## src/rtl/rooth_test_monitor_pkg.sv

```systemverilog
// Shared types and default register indices for the rooth self-check monitor.
package rooth_test_monitor_pkg;

  typedef enum logic [2:0] {
    S_IDLE     = 3'd0,
    S_CORE_RST = 3'd1,
    S_RUN      = 3'd2,
    S_SETTLE   = 3'd3,
    S_REPORT   = 3'd4
  } state_t;

  localparam int DEF_CPU_WIDTH = 32;
  localparam int DEF_DONE_REG  = 26;
  localparam int DEF_PASS_REG  = 27;
  localparam int DEF_TNUM_REG  = 3;

endpackage

```

## src/rtl/rooth_sig_snoop.sv

```systemverilog
// Register-file write snooper: signature shadows and done-event detection.
module rooth_sig_snoop
  import rooth_test_monitor_pkg::*;
#(
  parameter int CPU_WIDTH = DEF_CPU_WIDTH,
  parameter int DONE_REG  = DEF_DONE_REG,
  parameter int PASS_REG  = DEF_PASS_REG,
  parameter int TNUM_REG  = DEF_TNUM_REG
) (
  input  logic                 clk,
  input  logic                 rst,
  input  logic                 clr,
  input  logic                 en,
  input  logic                 wen,
  input  logic [4:0]           waddr,
  input  logic [CPU_WIDTH-1:0] wdata,
  output logic [CPU_WIDTH-1:0] tnum,
  output logic                 pass_flag,
  output logic                 done_evt
);

  localparam logic [4:0] DONE_A = 5'(DONE_REG);
  localparam logic [4:0] PASS_A = 5'(PASS_REG);
  localparam logic [4:0] TNUM_A = 5'(TNUM_REG);
  localparam logic [CPU_WIDTH-1:0] ONE = CPU_WIDTH'(1);

  logic                 hit;
  logic [CPU_WIDTH-1:0] tnum_q;
  logic [CPU_WIDTH-1:0] pass_q;
  logic [CPU_WIDTH-1:0] pass_nxt;

  assign hit = en && wen && (waddr != 5'd0);

  // Shadows forward the current write so a same-cycle update is visible.
  assign tnum     = (hit && waddr == TNUM_A) ? wdata : tnum_q;
  assign pass_nxt = (hit && waddr == PASS_A) ? wdata : pass_q;

  assign pass_flag = (pass_nxt == ONE);
  assign done_evt  = hit && (waddr == DONE_A) && (wdata == ONE);

  always_ff @(posedge clk or posedge rst) begin
    if (rst) begin
      tnum_q <= '0;
      pass_q <= '0;
    end else if (clr) begin
      tnum_q <= '0;
      pass_q <= '0;
    end else begin
      tnum_q <= tnum;
      pass_q <= pass_nxt;
    end
  end

endmodule

```

## src/rtl/rooth_test_monitor.sv

```systemverilog
// Test sequencer: core reset, run, signature capture and verdict reporting.
module rooth_test_monitor
  import rooth_test_monitor_pkg::*;
#(
  parameter int CPU_WIDTH      = DEF_CPU_WIDTH,
  parameter int DONE_REG       = DEF_DONE_REG,
  parameter int PASS_REG       = DEF_PASS_REG,
  parameter int TNUM_REG       = DEF_TNUM_REG,
  parameter int RST_CYCLES     = 2,
  parameter int SETTLE_CYCLES  = 1,
  parameter int TIMEOUT_CYCLES = 50000,
  parameter int CNT_WIDTH      = 16,
  parameter int ID_WIDTH       = 8
) (
  input  logic                 clk,
  input  logic                 rst,
  input  logic                 start_i,
  input  logic [ID_WIDTH-1:0]  test_id_i,
  input  logic                 reg_wen_i,
  input  logic [4:0]           reg_waddr_i,
  input  logic [CPU_WIDTH-1:0] reg_wdata_i,
  output logic                 core_rst_o,
  output logic                 busy_o,
  output logic                 done_o,
  output logic                 pass_o,
  output logic                 fail_o,
  output logic                 timeout_o,
  output logic [ID_WIDTH-1:0]  test_id_o,
  output logic [CPU_WIDTH-1:0] fail_tnum_o,
  output logic [CNT_WIDTH-1:0] cycles_o,
  output logic [CNT_WIDTH-1:0] pass_cnt_o,
  output logic [CNT_WIDTH-1:0] fail_cnt_o,
  output logic [CNT_WIDTH-1:0] tmo_cnt_o
);

  localparam int TW   = $clog2(TIMEOUT_CYCLES + 1);
  localparam int XW   = (TW > CNT_WIDTH) ? TW : CNT_WIDTH;
  localparam int PMAX = (RST_CYCLES > SETTLE_CYCLES) ?
                        RST_CYCLES : SETTLE_CYCLES;
  localparam int PW   = $clog2(PMAX + 1);

  localparam logic [XW-1:0] CNT_MAX  = XW'({CNT_WIDTH{1'b1}});
  localparam logic [XW-1:0] TMO_LAST = XW'(TIMEOUT_CYCLES - 1);
  localparam logic [XW-1:0] TMO_VAL  = XW'(TIMEOUT_CYCLES);
  localparam logic [PW-1:0] RST_LAST = PW'(RST_CYCLES - 1);
  localparam logic [PW-1:0] STL_LAST = PW'(SETTLE_CYCLES - 1);

  state_t               state;
  logic [PW-1:0]        ph_cnt;
  logic [XW-1:0]        run_cnt;
  logic [CPU_WIDTH-1:0] tnum;
  logic                 pass_flag;
  logic                 done_evt;
  logic                 snoop_clr;
  logic                 snoop_en;

  function automatic logic [CNT_WIDTH-1:0] sat(input logic [XW-1:0] v);
    return (v > CNT_MAX) ? CNT_MAX[CNT_WIDTH-1:0] : v[CNT_WIDTH-1:0];
  endfunction

  function automatic logic [CNT_WIDTH-1:0] inc_sat(
    input logic [CNT_WIDTH-1:0] v
  );
    return (&v) ? v : v + CNT_WIDTH'(1);
  endfunction

  assign snoop_clr = (state == S_IDLE) && start_i;
  assign snoop_en  = (state == S_RUN) || (state == S_SETTLE);
  assign busy_o    = (state != S_IDLE);

  rooth_sig_snoop #(
    .CPU_WIDTH (CPU_WIDTH),
    .DONE_REG  (DONE_REG),
    .PASS_REG  (PASS_REG),
    .TNUM_REG  (TNUM_REG)
  ) u_snoop (
    .clk       (clk),
    .rst       (rst),
    .clr       (snoop_clr),
    .en        (snoop_en),
    .wen       (reg_wen_i),
    .waddr     (reg_waddr_i),
    .wdata     (reg_wdata_i),
    .tnum      (tnum),
    .pass_flag (pass_flag),
    .done_evt  (done_evt)
  );

  always_ff @(posedge clk or posedge rst) begin
    if (rst) begin
      state       <= S_IDLE;
      ph_cnt      <= '0;
      run_cnt     <= '0;
      core_rst_o  <= 1'b1;
      done_o      <= 1'b0;
      pass_o      <= 1'b0;
      fail_o      <= 1'b0;
      timeout_o   <= 1'b0;
      test_id_o   <= '0;
      fail_tnum_o <= '0;
      cycles_o    <= '0;
      pass_cnt_o  <= '0;
      fail_cnt_o  <= '0;
      tmo_cnt_o   <= '0;
    end else begin
      done_o <= 1'b0;
      unique case (state)
        S_IDLE: begin
          if (start_i) begin
            state     <= S_CORE_RST;
            ph_cnt    <= '0;
            test_id_o <= test_id_i;
            pass_o    <= 1'b0;
            fail_o    <= 1'b0;
            timeout_o <= 1'b0;
          end
        end
        S_CORE_RST: begin
          if (ph_cnt == RST_LAST) begin
            state      <= S_RUN;
            core_rst_o <= 1'b0;
            run_cnt    <= '0;
          end else begin
            ph_cnt <= ph_cnt + PW'(1);
          end
        end
        S_RUN: begin
          // A done write on the timeout boundary still counts as done.
          if (done_evt) begin
            state    <= S_SETTLE;
            ph_cnt   <= '0;
            cycles_o <= sat(run_cnt);
          end else if (run_cnt == TMO_LAST) begin
            state       <= S_REPORT;
            core_rst_o  <= 1'b1;
            done_o      <= 1'b1;
            timeout_o   <= 1'b1;
            fail_tnum_o <= tnum;
            cycles_o    <= sat(TMO_VAL);
            tmo_cnt_o   <= inc_sat(tmo_cnt_o);
          end else begin
            run_cnt <= run_cnt + XW'(1);
          end
        end
        S_SETTLE: begin
          if (ph_cnt == STL_LAST) begin
            state       <= S_REPORT;
            core_rst_o  <= 1'b1;
            done_o      <= 1'b1;
            pass_o      <= pass_flag;
            fail_o      <= !pass_flag;
            fail_tnum_o <= tnum;
            if (pass_flag) pass_cnt_o <= inc_sat(pass_cnt_o);
            else           fail_cnt_o <= inc_sat(fail_cnt_o);
          end else begin
            ph_cnt <= ph_cnt + PW'(1);
          end
        end
        S_REPORT: state <= S_IDLE;
        default:  state <= S_IDLE;
      endcase
    end
  end

endmodule

```

## config.mk

```make
export PLATFORM = ihp-sg13g2
export DESIGN_NAME = rooth_test_monitor
export DESIGN_NICKNAME = d
export VERILOG_FILES = /design/src/rtl/rooth_test_monitor_pkg.sv /design/src/rtl/rooth_sig_snoop.sv /design/src/rtl/rooth_test_monitor.sv
export SDC_FILE = /design/constraint.sdc
export NUM_CORES = 1
export LEC_CHECK = 0
export CAP_MARGIN = 20
export CORE_MARGIN = 24
export CORE_UTILIZATION = 25
export CTS_CLUSTER_SIZE = 8
export DETAILED_ROUTE_END_ITERATION = 7
export DONT_BUFFER_PORTS = 1
export GPL_ROUTABILITY_DRIVEN = 0
export MAX_ROUTING_LAYER = Metal4
export PLACE_DENSITY = 0.44
export SYNTH_ARGS = -nofsm -noshare
export SYNTH_HDL_FRONTEND = slang
export SYNTH_SLANG_ARGS = --single-unit
```

## constraint.sdc

```tcl
create_clock -name clk -period 11.6 [get_ports clk]
set_clock_uncertainty 0.05 [all_clocks]
set_input_delay 1.16 -clock clk [delete_from_list [all_inputs] [get_ports clk]]
set_output_delay 1.16 -clock clk [all_outputs]
set_load 0.02 [all_outputs]
```

==> impl_results.md, run 1 <==
* Run status: finished, violations left
* Violated checks: fanout limit
* Root Buffer: sg13g2_buf_8
* Reported max-cap violation count at 0
* Diodes inserted at 0
* Final hold viol count at 0
* Worst hold slack after final layout at roughly 0.24 ns
* Setup violations, final at 0
* Worst-path fanout max at 8
* Number of global-route vias before repair at between 6k and 7k
* Final worst-path cycle share at 0.250
* Ordered cell list for the critical path: nor4_1, nand4_1, nor4_2, nor3_1, nand2b_1, buf_1, buf_1, mux2_1
* Initial DRC Count at around 260
* Most common cell after layout, fill and taps aside: sg13g2_dfrbpq_1
* I/O Buffers at 0
* Source of the critical timing path: reg_wdata_i[22]
* Startpoint of the tightest hold check path: u_snoop.pass_q[11]
* Metal2 layer wirelength in the final routing at 17200 um
* Slew @ Worst Pin at 0.626 ns
* Post-synthesis net count at 862
* Full die area at between 90000 and 100000 um^2
* Pin count of the biggest net entering global routing at 17
* Highest-count cells in the layout ignoring fill and taps: sg13g2_dfrbpq_1, sg13g2_nand2_1, sg13g2_mux2_1
* Sum of buffers and inverters on the critical path at 2
* Maximum buffer depth of the clock tree at 3
* Most used cell along the critical path: sg13g2_buf_1
* Post_cts resized at 0
* Power Total at 1.85 mW
* Post-synthesis instance area at 16000 um^2
* Switching part of the total power at 0.199
* Length of routed Metal3 wiring at around 18000 um
* Data arrival time of the critical path at around 3.1 ns
* Final critical delay including setup and external delays at around 2.9 ns
* Number of vias per cell at ~6.5
* DRC viols at 0
* Crit end category: flop
* Total via count after detailed routing at 5806
* Gate count after technology mapping at 813
* Number of warnings issued by yosys at 1
* Fillcell total at 4209
* Master of the slowest instance on the critical path: sg13g2_nand4_1
* Worst endpoint required time at 11.81 ns
* Internal power at 1.48 mW
* Number of antenna violations at the first check in global routing at 0
* HPWL Detailed at between 20000 and 30000 um
* Count of H-tree levels built during CTS at 5
* I/O pin total at roughly 160
* Share of total power in sequential cells at 0.573
* Post-CTS setup buffers at 0
* Power per unit of standard cell area at 105 nW/um^2
* Count of nets left with antenna violations after detail routing at 0
* Final Slew Violations at 0
* Synthesized area per cell at 19.7 um^2
* Clock input transition at the sequential cells of the worst setup and hold paths at around 0.030 ns
* Area growth from synthesis to final layout at 9.67%
* Critical path launch point type: input pin
* TritonCTS clock tree: done
* Y dimension of the die at 301 um
* Core Footprint at 63100 um^2
* Cts-stage hold buffer count at 0
* CTS Buf Count at 49
* Max-fanout violation count at 1
* Global-route wire length before repair at 50700 um
* Taps Inserted at 0
* Comb pwr share at 0.089
* Critical setup path kind: in2reg
* PnR worst setup slack at 8.70 ns
* Slew HR at 0.750
* Distinct cell type count after synthesis at 28
* Proportion of synthesized chip area in sequential cells at 0.594
* Clock latency on the worst-skew pair at roughly 0.38 ns
* Total congestion overflow at 0
* Routed wirelength normalized by instance count at around 40 um
* Relative contribution of the clock network to total power at 0.338
* Flop and latch count out of synthesis at 194
* FF-to-FF Start: run_cnt[12]
* Cell row count at 66
* Total track usage at 0.0708
* Max incr delay on CP at 0.33 ns
* Clock Sinks at 194
* Worst path top cell family by delay: simple AND/OR/NAND/NOR gates
* Switch Pwr at ~0.37 mW
* Pre-CTS setup slack at 8.21 ns
* Final wirelength at 35300 um
* Finished Core Util at 0.278
* Setup TNS after final layout at 0 ns
* Unrepaired setup endpoints after global routing: false
* Max frequency at 345 MHz
* Highest ir drop seen on vdd at 1.71 mV
* Layout cell share with drive strength beyond 1 at 0.0608
* Standby leakage power at 2930 nW
* Horizontal die dimension at 301 um
* Initial DRT Pass Iterations at 4
* Final net count at 937
* Class of the tightest hold or removal check: reg2reg
* Metal4 routed wirelength at 298 um
* Initial standard-cell utilization of the core at 0.254
## registers in the layout, indices dropped and copies added, names as in the netlist
| register | count |
|---|---|
| cycles_o | 16 |
| state | 3 |
| pass_cnt_o | 16 |
| tmo_cnt_o | 16 |
| ph_cnt | 2 |
| done_o | 1 |
| run_cnt | 16 |
| u_snoop.tnum_q | 32 |
| u_snoop.pass_q | 32 |
| timeout_o | 1 |
| fail_o | 1 |
| fail_tnum_o | 32 |
| pass_o | 1 |
| core_rst_o | 1 |
| fail_cnt_o | 16 |
| test_id_o | 8 |
## power by group through the flow
stage          Clock (mW)  Combinational (mW)  Sequential [mW]
2_1_floorplan           0               0.147             1.05
3_3_place_gp            0               0.167             1.07
3_5_place_dp            0               0.167             1.07
4_1_cts             0.637               0.167             1.06
5_1_grt             0.665               0.184             1.07
6_report            0.623               0.164             1.06
## cells by family (layout without fill, tap and decap cells)
group	Yosys count	in the layout	synth area share
AOI/OAI and AO/OA	71	71	0.0431
xor gates and xnor gates	48	48	0.0435
buffers and inverters	102	177	0.0492
DFF	194	194	0.594
muxes	82	82	0.0929
and+or+nand+nor	316	316	0.178
## synthesized netlist by cell type
library cell | instances | area [um^2]
sg13g2_a21o_1 | 3 | 38.1
sg13g2_a21oi_1 | 36 | 327
sg13g2_a22oi_1 | 20 | 217
sg13g2_and2_1 | 38 | 345
sg13g2_and4_1 | 5 | 72.6
sg13g2_buf_1 | 38 | 276
sg13g2_buf_16 | 3 | 136
sg13g2_buf_2 | 7 | 63.5
sg13g2_buf_4 | 2 | 29.0
sg13g2_dfrbpq_1 | 194 | 9500
sg13g2_inv_1 | 52 | 283
sg13g2_mux2_1 | 82 | 1490
sg13g2_nand2_1 | 94 | 682
sg13g2_nand2b_1 | 13 | 118
sg13g2_nand3_1 | 21 | 191
sg13g2_nand3b_1 | 4 | 50.8
sg13g2_nand4_1 | 16 | 174
sg13g2_nor2_1 | 42 | 305
sg13g2_nor2b_1 | 2 | 18.1
sg13g2_nor3_1 | 34 | 308
sg13g2_nor4_1 | 30 | 327
sg13g2_nor4_2 | 5 | 109
sg13g2_o21ai_1 | 12 | 109
sg13g2_or2_1 | 4 | 36.3
sg13g2_or3_1 | 4 | 50.8
sg13g2_or4_1 | 4 | 58.1
sg13g2_xnor2_1 | 33 | 479
sg13g2_xor2_1 | 15 | 218
## routing by layer
layer | up-vias | part of all wire | track usage
Metal4 | 0 | 0.0084 | 0
Metal1 | 3058 | - | -
Metal5 | - | 0 | -
Metal2 | 2729 | 0.49 | 0.113
Metal3 | 19 | 0.50 | 0.0931
## layout make-up
type                            count  area (um^2)  area share
Inverter                           52          283      0.0161
Timing Repair Buffer               74          537      0.0306
Clock inverter                      2         10.9    0.000620
Clock buffer                       49         1500      0.0857
Sequential cell                   194         9500       0.541
Multi-Input combinational cell    517         5720       0.326
## metrics by stage
step / cell area (um^2) / instances
after floorplan: 16000 / 813
after global placement: 16000 / 837
after detailed placement: 16000 / 837
after CTS: 17600 / 888
after global routing: 17600 / 888
final: 17600 / 888
## worst register-to-register path, stage by stage, from the launching register on
cell and delay [ns]:
sg13g2_dfrbpq_1 0.23, sg13g2_or2_1 0.13, sg13g2_nor4_1 0.22, sg13g2_nand3_1 0.20, sg13g2_nor3_1 0.40, sg13g2_nand2b_1 0.28, sg13g2_buf_1 0.25, sg13g2_buf_1 0.28
sg13g2_mux2_1 0.22
## path summary, 6_finish.rpt
check                      cells after the start                  to  slack, ns
max                                            8     fail_tnum_o[13]       8.70
min                                            2  u_snoop.pass_q[11]       0.24
max reg2reg                                    8     fail_tnum_o[13]       9.23
min reg2reg                                    2  u_snoop.pass_q[11]       0.24
max in group asynchronous                      6  u_snoop.tnum_q[20]       9.16
min in group asynchronous                      1       fail_cnt_o[0]       1.00
(Power assumes the default switching activity.)
==> run 2, diff against run 1 <==
- PLACE_DENSITY: 0.44 -> 0.45
- clock period: 11.6 -> 2.5 ns (I/O delays scaled with it)
==> run 2 against run 1 <==
Against the previous run: the run still ends with fanout limit unresolved; hold slack lost 0.20 ns; power grew to 4.7 times the previous value; clock power grew to 4.6 times the previous value; critical path depth grew 1; register-to-register slack lost 8.7 ns; largest power group unchanged; highest routed layer unchanged.
==> impl_results.md, run 2 (synthesized netlist as in run 1, its figures left out) <==
* Slew HR at 0.792
* Setup TNS after final layout at 0 ns
* Root Buffer: sg13g2_buf_8
* Full die area at 90600 um^2
* I/O Buffers at 0
* Most common cell after layout, fill and taps aside: sg13g2_dfrbpq_1
* Clock Sinks at 194
* Number of standard cells in the layout, taps in and fillers out at roughly 950
* Power Total at 8.62 mW
* Total via count after detailed routing at 6114
* Worst endpoint required time at 2.70 ns
* Taps Inserted at 0
* End of the worst register-to-register path: pass_cnt_o[9]
* Area growth from synthesis to final layout at 15.1%
* Cells on worst reg2reg path at 9
* Violated checks: fanout limit
* Fillcell total at 4132
* Setup violations, final at 0
* CTS Buf Count at a little under 50
* DRC viols at 0
* Data arrival time of the critical path at 2.15 ns
* Cell row count at 66
* Highest-count cells in the layout ignoring fill and taps: sg13g2_dfrbpq_1, sg13g2_nand2_1, sg13g2_mux2_1, sg13g2_buf_1, sg13g2_inv_1
* HPWL Detailed at 27500 um
* Unrepaired setup endpoints after global routing: false
* Metal2 layer wirelength in the final routing at 17700 um
* Post_cts resized at 0
* Most used routing layer in global routing: Metal2
* Class of the tightest hold or removal check: in2reg
* Final critical delay including setup and external delays at approximately 2.0 ns
* Metal4 routed wirelength at 444 um
* Initial DRT Pass Iterations at 4
* Core Footprint at 63100 um^2
* Final Slew Violations at 0
* Highest ir drop seen on vdd at 7.95 mV
* Run status: finished, violations left
* Final hold viol count at 0
* Number of placed cells counting well taps at approximately 850
* Number of antenna violations at the first check in global routing at 0
* Initial standard-cell utilization of the core at 0.254
* Total congestion overflow at 0
* Routed wirelength normalized by instance count at 38.3 um
* Worst hold slack after final layout at about 0.039 ns
* Layout cell share with drive strength beyond 1 at 0.0674
* Worst-path fanout max at 8
* Diodes inserted at 0
* Count of H-tree levels built during CTS at 5
* TritonCTS clock tree: done
* Count of nets left with antenna violations after detail routing at 0
* Cts-stage hold buffer count at 41
* FF-to-FF Start: state[1]
* Clock latency on the worst-skew pair at around 0.38 ns
* Initial DRC Count at about 230
* Horizontal die dimension at 301 um
* Largest regs: fail_tnum_o: 32 flops, u_snoop.pass_q: 32 flops, u_snoop.tnum_q: 32 flops
* Slack of the worst reg-to-reg path at 0.54 ns
* Source of the critical timing path: state[1]
* Total track usage at 0.0740
* Length of routed Metal3 wiring at 18200 um
* Post-CTS setup buffers at 0
* Number of global-route vias before repair at 6731
* Metal3 layer usage reported by global route at 0.0973
* Max-fanout violation count at 1
* Final net count at between 900 and 1k
* Crit end category: flop
* Final wirelength at 36400 um
* Global-route wire length before repair at 53200 um
* I/O pin total at 159
* Reported max-cap violation count at 0
* Fraction of Metal4 tracks used by global routing at 0
* Max frequency at 511 MHz
* Slew @ Worst Pin at 0.521 ns
* Metal2 routing resource usage after global routing at 0.119
* Pin count of the biggest net entering global routing at 17
* Power per unit of standard cell area at 468 nW/um^2
* Critical setup path kind: reg2reg
* Critical path launch point type: flop
* Worst setup endpoint: pass_cnt_o[9]
* Standby leakage power at 2890 nW
* Clock input transition at the sequential cells of the worst setup and hold paths at 0.03 ns
* Number of vias per cell at 6.44
* Y dimension of the die at 301 um
* Final worst-path cycle share at 0.783
* Maximum buffer depth of the clock tree at 3
## run 2: changes by cell type in the layout (fill, tap and decap cells not counted)
cell and delta:
sg13g2_buf_2 +7, sg13g2_inv_1 -1, sg13g2_dlygate4sd3_1 +44, sg13g2_buf_1 +8, sg13g2_buf_4 +2, sg13g2_inv_2 +1
## run 2: final cells by class
| type | count | area (um^2) | share of cell area |
|---|---|---|---|
| Clock inverter | 2 | 10.9 | 0.000591 |
| Timing Repair Buffer | 135 | 1410 | 0.0763 |
| Sequential cell | 194 | 9500 | 0.516 |
| Inverter | 52 | 285 | 0.0155 |
| Clock buffer | 49 | 1500 | 0.0816 |
| Multi-Input combinational cell | 517 | 5720 | 0.310 |
## run 2: routing by layer
metal / share of wire / vias up
Metal4: 0.012 / 0
Metal5: 0 / -
Metal2: 0.49 / 2872
Metal3: 0.50 / 49
Metal1: - / 3193
## run 2: worst min-delay path by stage
stage	startpoint	to	slack, ns	cells past startpoint
after floorplan	u_snoop.pass_q[31]	u_snoop.pass_q[31]	0.22	2
after global placement	u_snoop.pass_q[11]	u_snoop.pass_q[11]	0.23	2
after detailed placement	u_snoop.pass_q[16]	u_snoop.pass_q[16]	0.24	2
after CTS	reg_wdata_i[9]	u_snoop.tnum_q[9]	0.002	2
after global routing	reg_wdata_i[29]	u_snoop.tnum_q[29]	0.0008	2
final	reg_wdata_i[29]	u_snoop.tnum_q[29]	0.04	2
## run 2: worst max-delay path, stage by stage, from the launching register on
cell,delay [ns]
sg13g2_dfrbpq_1,0.23
sg13g2_nand2b_1,0.18
sg13g2_nor4_1,0.48
sg13g2_buf_1,0.17
sg13g2_nor3_1,0.05
sg13g2_a22oi_1,0.10
sg13g2_buf_1,0.19
sg13g2_buf_1,0.17
sg13g2_nand2b_1,0.11
sg13g2_xnor2_1,0.09
## run 2: through the flow
step	util	area (um^2)	setup WS, ns
after floorplan	-	16000	0.321
after global placement	0.257	16200	0.392
after detailed placement	0.257	16200	0.319
after CTS	0.291	18400	0.439
after global routing	0.292	18400	0.284
final	0.292	18400	0.543
## run 2: power by group
part	internal, mW	switching [mW]
combinational	0.386	0.447
clock	1.90	0.964
sequential	4.61	0.305
total	6.90	1.72
==> run 3, diff against run 2 <==
- ABC_AREA: unset -> 1
- PLACE_DENSITY: 0.45 -> 0.44
- clock period: 2.5 -> 2 ns (I/O delays scaled with it)
==> run 3 against run 2 <==
Against the previous run: the flow still finishes with violations (fanout limit); die area rose by 5.8%; critical path depth rose by 12; worst setup slack got worse by 0.44 ns; hold slack improved by 0.010 ns; largest power group unchanged.
==> impl_results.md, run 3 <==
* Flop and latch count out of synthesis at 194
* Max-fanout violation count at 1
* Run status: finished, violations left
* Proportion of synthesized chip area in sequential cells at 0.555
* Top-count cell post-synth: sg13g2_nand2_1
* Largest regs: fail_tnum_o: 32 flops, u_snoop.pass_q: 32 flops, u_snoop.tnum_q: 32 flops
* Final net count at 1330
* Total track usage at 0.0747
* Setup TNS after final layout at 0 ns
* Largest area contributor in the synthesized netlist: sg13g2_dfrbpq_1
* Violated checks: fanout limit
* Count of H-tree levels built during CTS at 5
* Post-synthesis net count at 1120
* Worst setup endpoint: fail_cnt_o[2]
* I/O pin total at 159
* Initial standard-cell utilization of the core at 0.255
* Final hold viol count at 0
* Highest ir drop seen on vdd at 20.7 mV
* Diodes inserted at 0
* Worst endpoint required time at between 2 and 2.5 ns
* Max incr delay on CP at 0.19 ns
* FF-to-FF Start: state[1]
* Routed wirelength normalized by instance count at ~31 um
* Critical setup path kind: reg2reg
* Y dimension of the die at 310 um
* Number of global-route vias before repair at slightly below 8k
* Slew @ Worst Pin at 0.300 ns
* Total congestion overflow at 0
* Leading post-synthesis cells by cell area: sg13g2_dfrbpq_1, sg13g2_nand2_1, sg13g2_o21ai_1, sg13g2_nor2_1, sg13g2_inv_1
* Synthesized area per cell at 16.0 um^2
* Clock input transition at the sequential cells of the worst setup and hold paths at 0.03 ns
* Number of warnings issued by yosys at 1
* Horizontal die dimension at 310 um
* Clock Sinks at 194
* Number of vias per cell at 5.82
* Number of placed cells counting well taps at ~1.2k
* Master of the slowest instance on the critical path: sg13g2_dfrbpq_1
* Final critical delay including setup and external delays at 1.89 ns
* Highest-count cells in the layout ignoring fill and taps: sg13g2_dfrbpq_1, sg13g2_nand2_1, sg13g2_buf_1
* Setup violations, final at 0
* Full die area at between 90000 and 100000 um^2
* Standby leakage power at around 3000 nW
* DRC viols at 0
* Global-route wire length before repair at slightly below 60000 um
* Max frequency at 528 MHz
* End of the worst register-to-register path: fail_cnt_o[2]
* Number of antenna violations at the first check in global routing at 0
* Ordered cell list for the critical path: inv_2, nor2_2, nand2_2, nor2_2, nand2_2, buf_4, buf_8, buf_1, nand2b_1, nand2_1, nand2_1, nor2_1, nand2_1, nor2_1, nand2_2, buf_1, nand3_1, buf_8, buf_16, nand2_1, nand2_1
* Cell row count at 68
* Core Footprint at roughly 67000 um^2
* HPWL Detailed at 29900 um
* Distinct cell type count after synthesis at 29
* Reported max-cap violation count at 0
* Startpoint of the tightest hold check path: reg_wdata_i[8]
* Total via count after detailed routing at 7457
* Area growth from synthesis to final layout at 20.0%
* Initial DRC Count at 283
* Most common cell after layout, fill and taps aside: sg13g2_dfrbpq_1
* Taps Inserted at 0
* Worst-path fanout max at 8
* Clock latency on the worst-skew pair at 0.39 ns
* Critical path launch point type: flop
* Count of nets left with antenna violations after detail routing at 0
* Finished Core Util at 0.306
* Portion of synthesized cell area occupied by the leading cell type at 0.555
* Final worst-path cycle share at 0.947
* Crit end category: flop
* PnR worst setup slack at 0.106 ns
* Source of the critical timing path: state[1]
* TritonCTS clock tree: done
* Data arrival time of the critical path at 2.10 ns
* CTS Buf Count at 49
* Worst hold slack after final layout at roughly 0.049 ns
* Final Slew Violations at 0
* Slack of the worst reg-to-reg path at 0.11 ns
* Post-synthesis instance area at about 17000 um^2
* Most used cell along the critical path: sg13g2_nand2_1
* Slew HR at 0.880
* Pre-CTS setup slack at -0.0679 ns
* Cells on worst reg2reg path at 21
* Initial DRT Pass Iterations at 6
* Unrepaired setup endpoints after global routing: true
* Class of the tightest hold or removal check: in2reg
* Layout cell share with drive strength beyond 1 at 0.148
* Root Buffer: sg13g2_buf_8
* Number of standard cells in the layout, taps in and fillers out at about 1.3k
* I/O Buffers at 0
* Maximum buffer depth of the clock tree at 3
* Gate count after technology mapping at ~1.1k
* Synth cell count leaders: sg13g2_nand2_1, sg13g2_dfrbpq_1, sg13g2_inv_1, sg13g2_nor2_1, sg13g2_o21ai_1
* Power per unit of standard cell area at 576 nW/um^2
* Cell depth of the worst min-delay path at 3
* Pin count of the biggest net entering global routing at 17
* Final wirelength at 39900 um
* Post-synth top flop: sg13g2_dfrbpq_1
run 3: changes by cell type after synthesis, moves of 17 or more:
| cell | previous run | this run |
|---|---|---|
| sg13g2_nor3_1 | 34 | 14 |
| sg13g2_nor2_1 | 42 | 97 |
| sg13g2_o21ai_1 | 12 | 95 |
| sg13g2_nand3_1 | 21 | 48 |
| sg13g2_nand2_2 | 0 | 24 |
| sg13g2_nand2_1 | 94 | 222 |
| sg13g2_inv_1 | 52 | 117 |
| sg13g2_a22oi_1 | 20 | 3 |
| sg13g2_mux2_1 | 82 | 18 |
run 3: repair_timing:
action,CTS,global route
setup buffers,2,21
hold buffers,36,0
endpoints found under the setup margin,37,46
resized for setup,6,80
endpoints found under the hold margin,73,0
pin swaps,4,28
run 3: how the worst min path moves through the flow:
stage,end,slack [ns]
2_1_floorplan,run_cnt[13],0.23
3_3_place_gp,state[1],0.25
3_5_place_dp,state[1],0.25
4_1_cts,state[1],0.006
5_1_grt,state[1],0.02
6_report,u_snoop.pass_q[8],0.05
run 3: area by class of cell:
class                   instances  area (um^2)
inverters                     119          657
repair buffers                202         2110
fillers                      4479        46700
clock buffers                  49         1500
clock inverters                 2         10.9
flip-flops and latches        194         9500
multi-input cells             715         6760
run 3: cells by family after synthesis:
kind of cell / synth area share
AND/OR/NAND/NOR: 0.250
buffers and inverters: 0.0640
flip-flops: 0.555
multiplexers: 0.0191
AO/OA/AOI/OAI: 0.0772
XOR/XNOR: 0.0348
run 3: critical path, delay by kind of cell, from the launching register on:
family | cells | cell delay, ns
AND/OR/NAND/NOR | 14 | 0.91
buffers and inverters | 7 | 0.60
flip-flops | 1 | 0.19
run 3: stage by stage:
stage               total power [mW]  cell area, um^2
floorplan                       7.44            17100
global placement                8.15            17900
detailed placement              8.16            17900
CTS                             11.9            20000
global route                    12.4            20500
finish                          11.8            20500
run 3: power breakdown:
part / switching, mW / internal [mW] / total (mW)
Clock: 1.26 / 2.38 / 3.64
Sequential: 0.350 / 6.02 / 6.37
Combinational: 1.11 / 0.719 / 1.83
run 3: metal layers:
| metal | up-vias | wire length, um | global-route usage |
|---|---|---|---|
| Metal5 | - | 0 | - |
| Metal4 | 0 | 178 | 0 |
| Metal1 | 4011 | - | - |
| Metal3 | 33 | 19700 | 0.0974 |
| Metal2 | 3413 | 20100 | 0.121 |
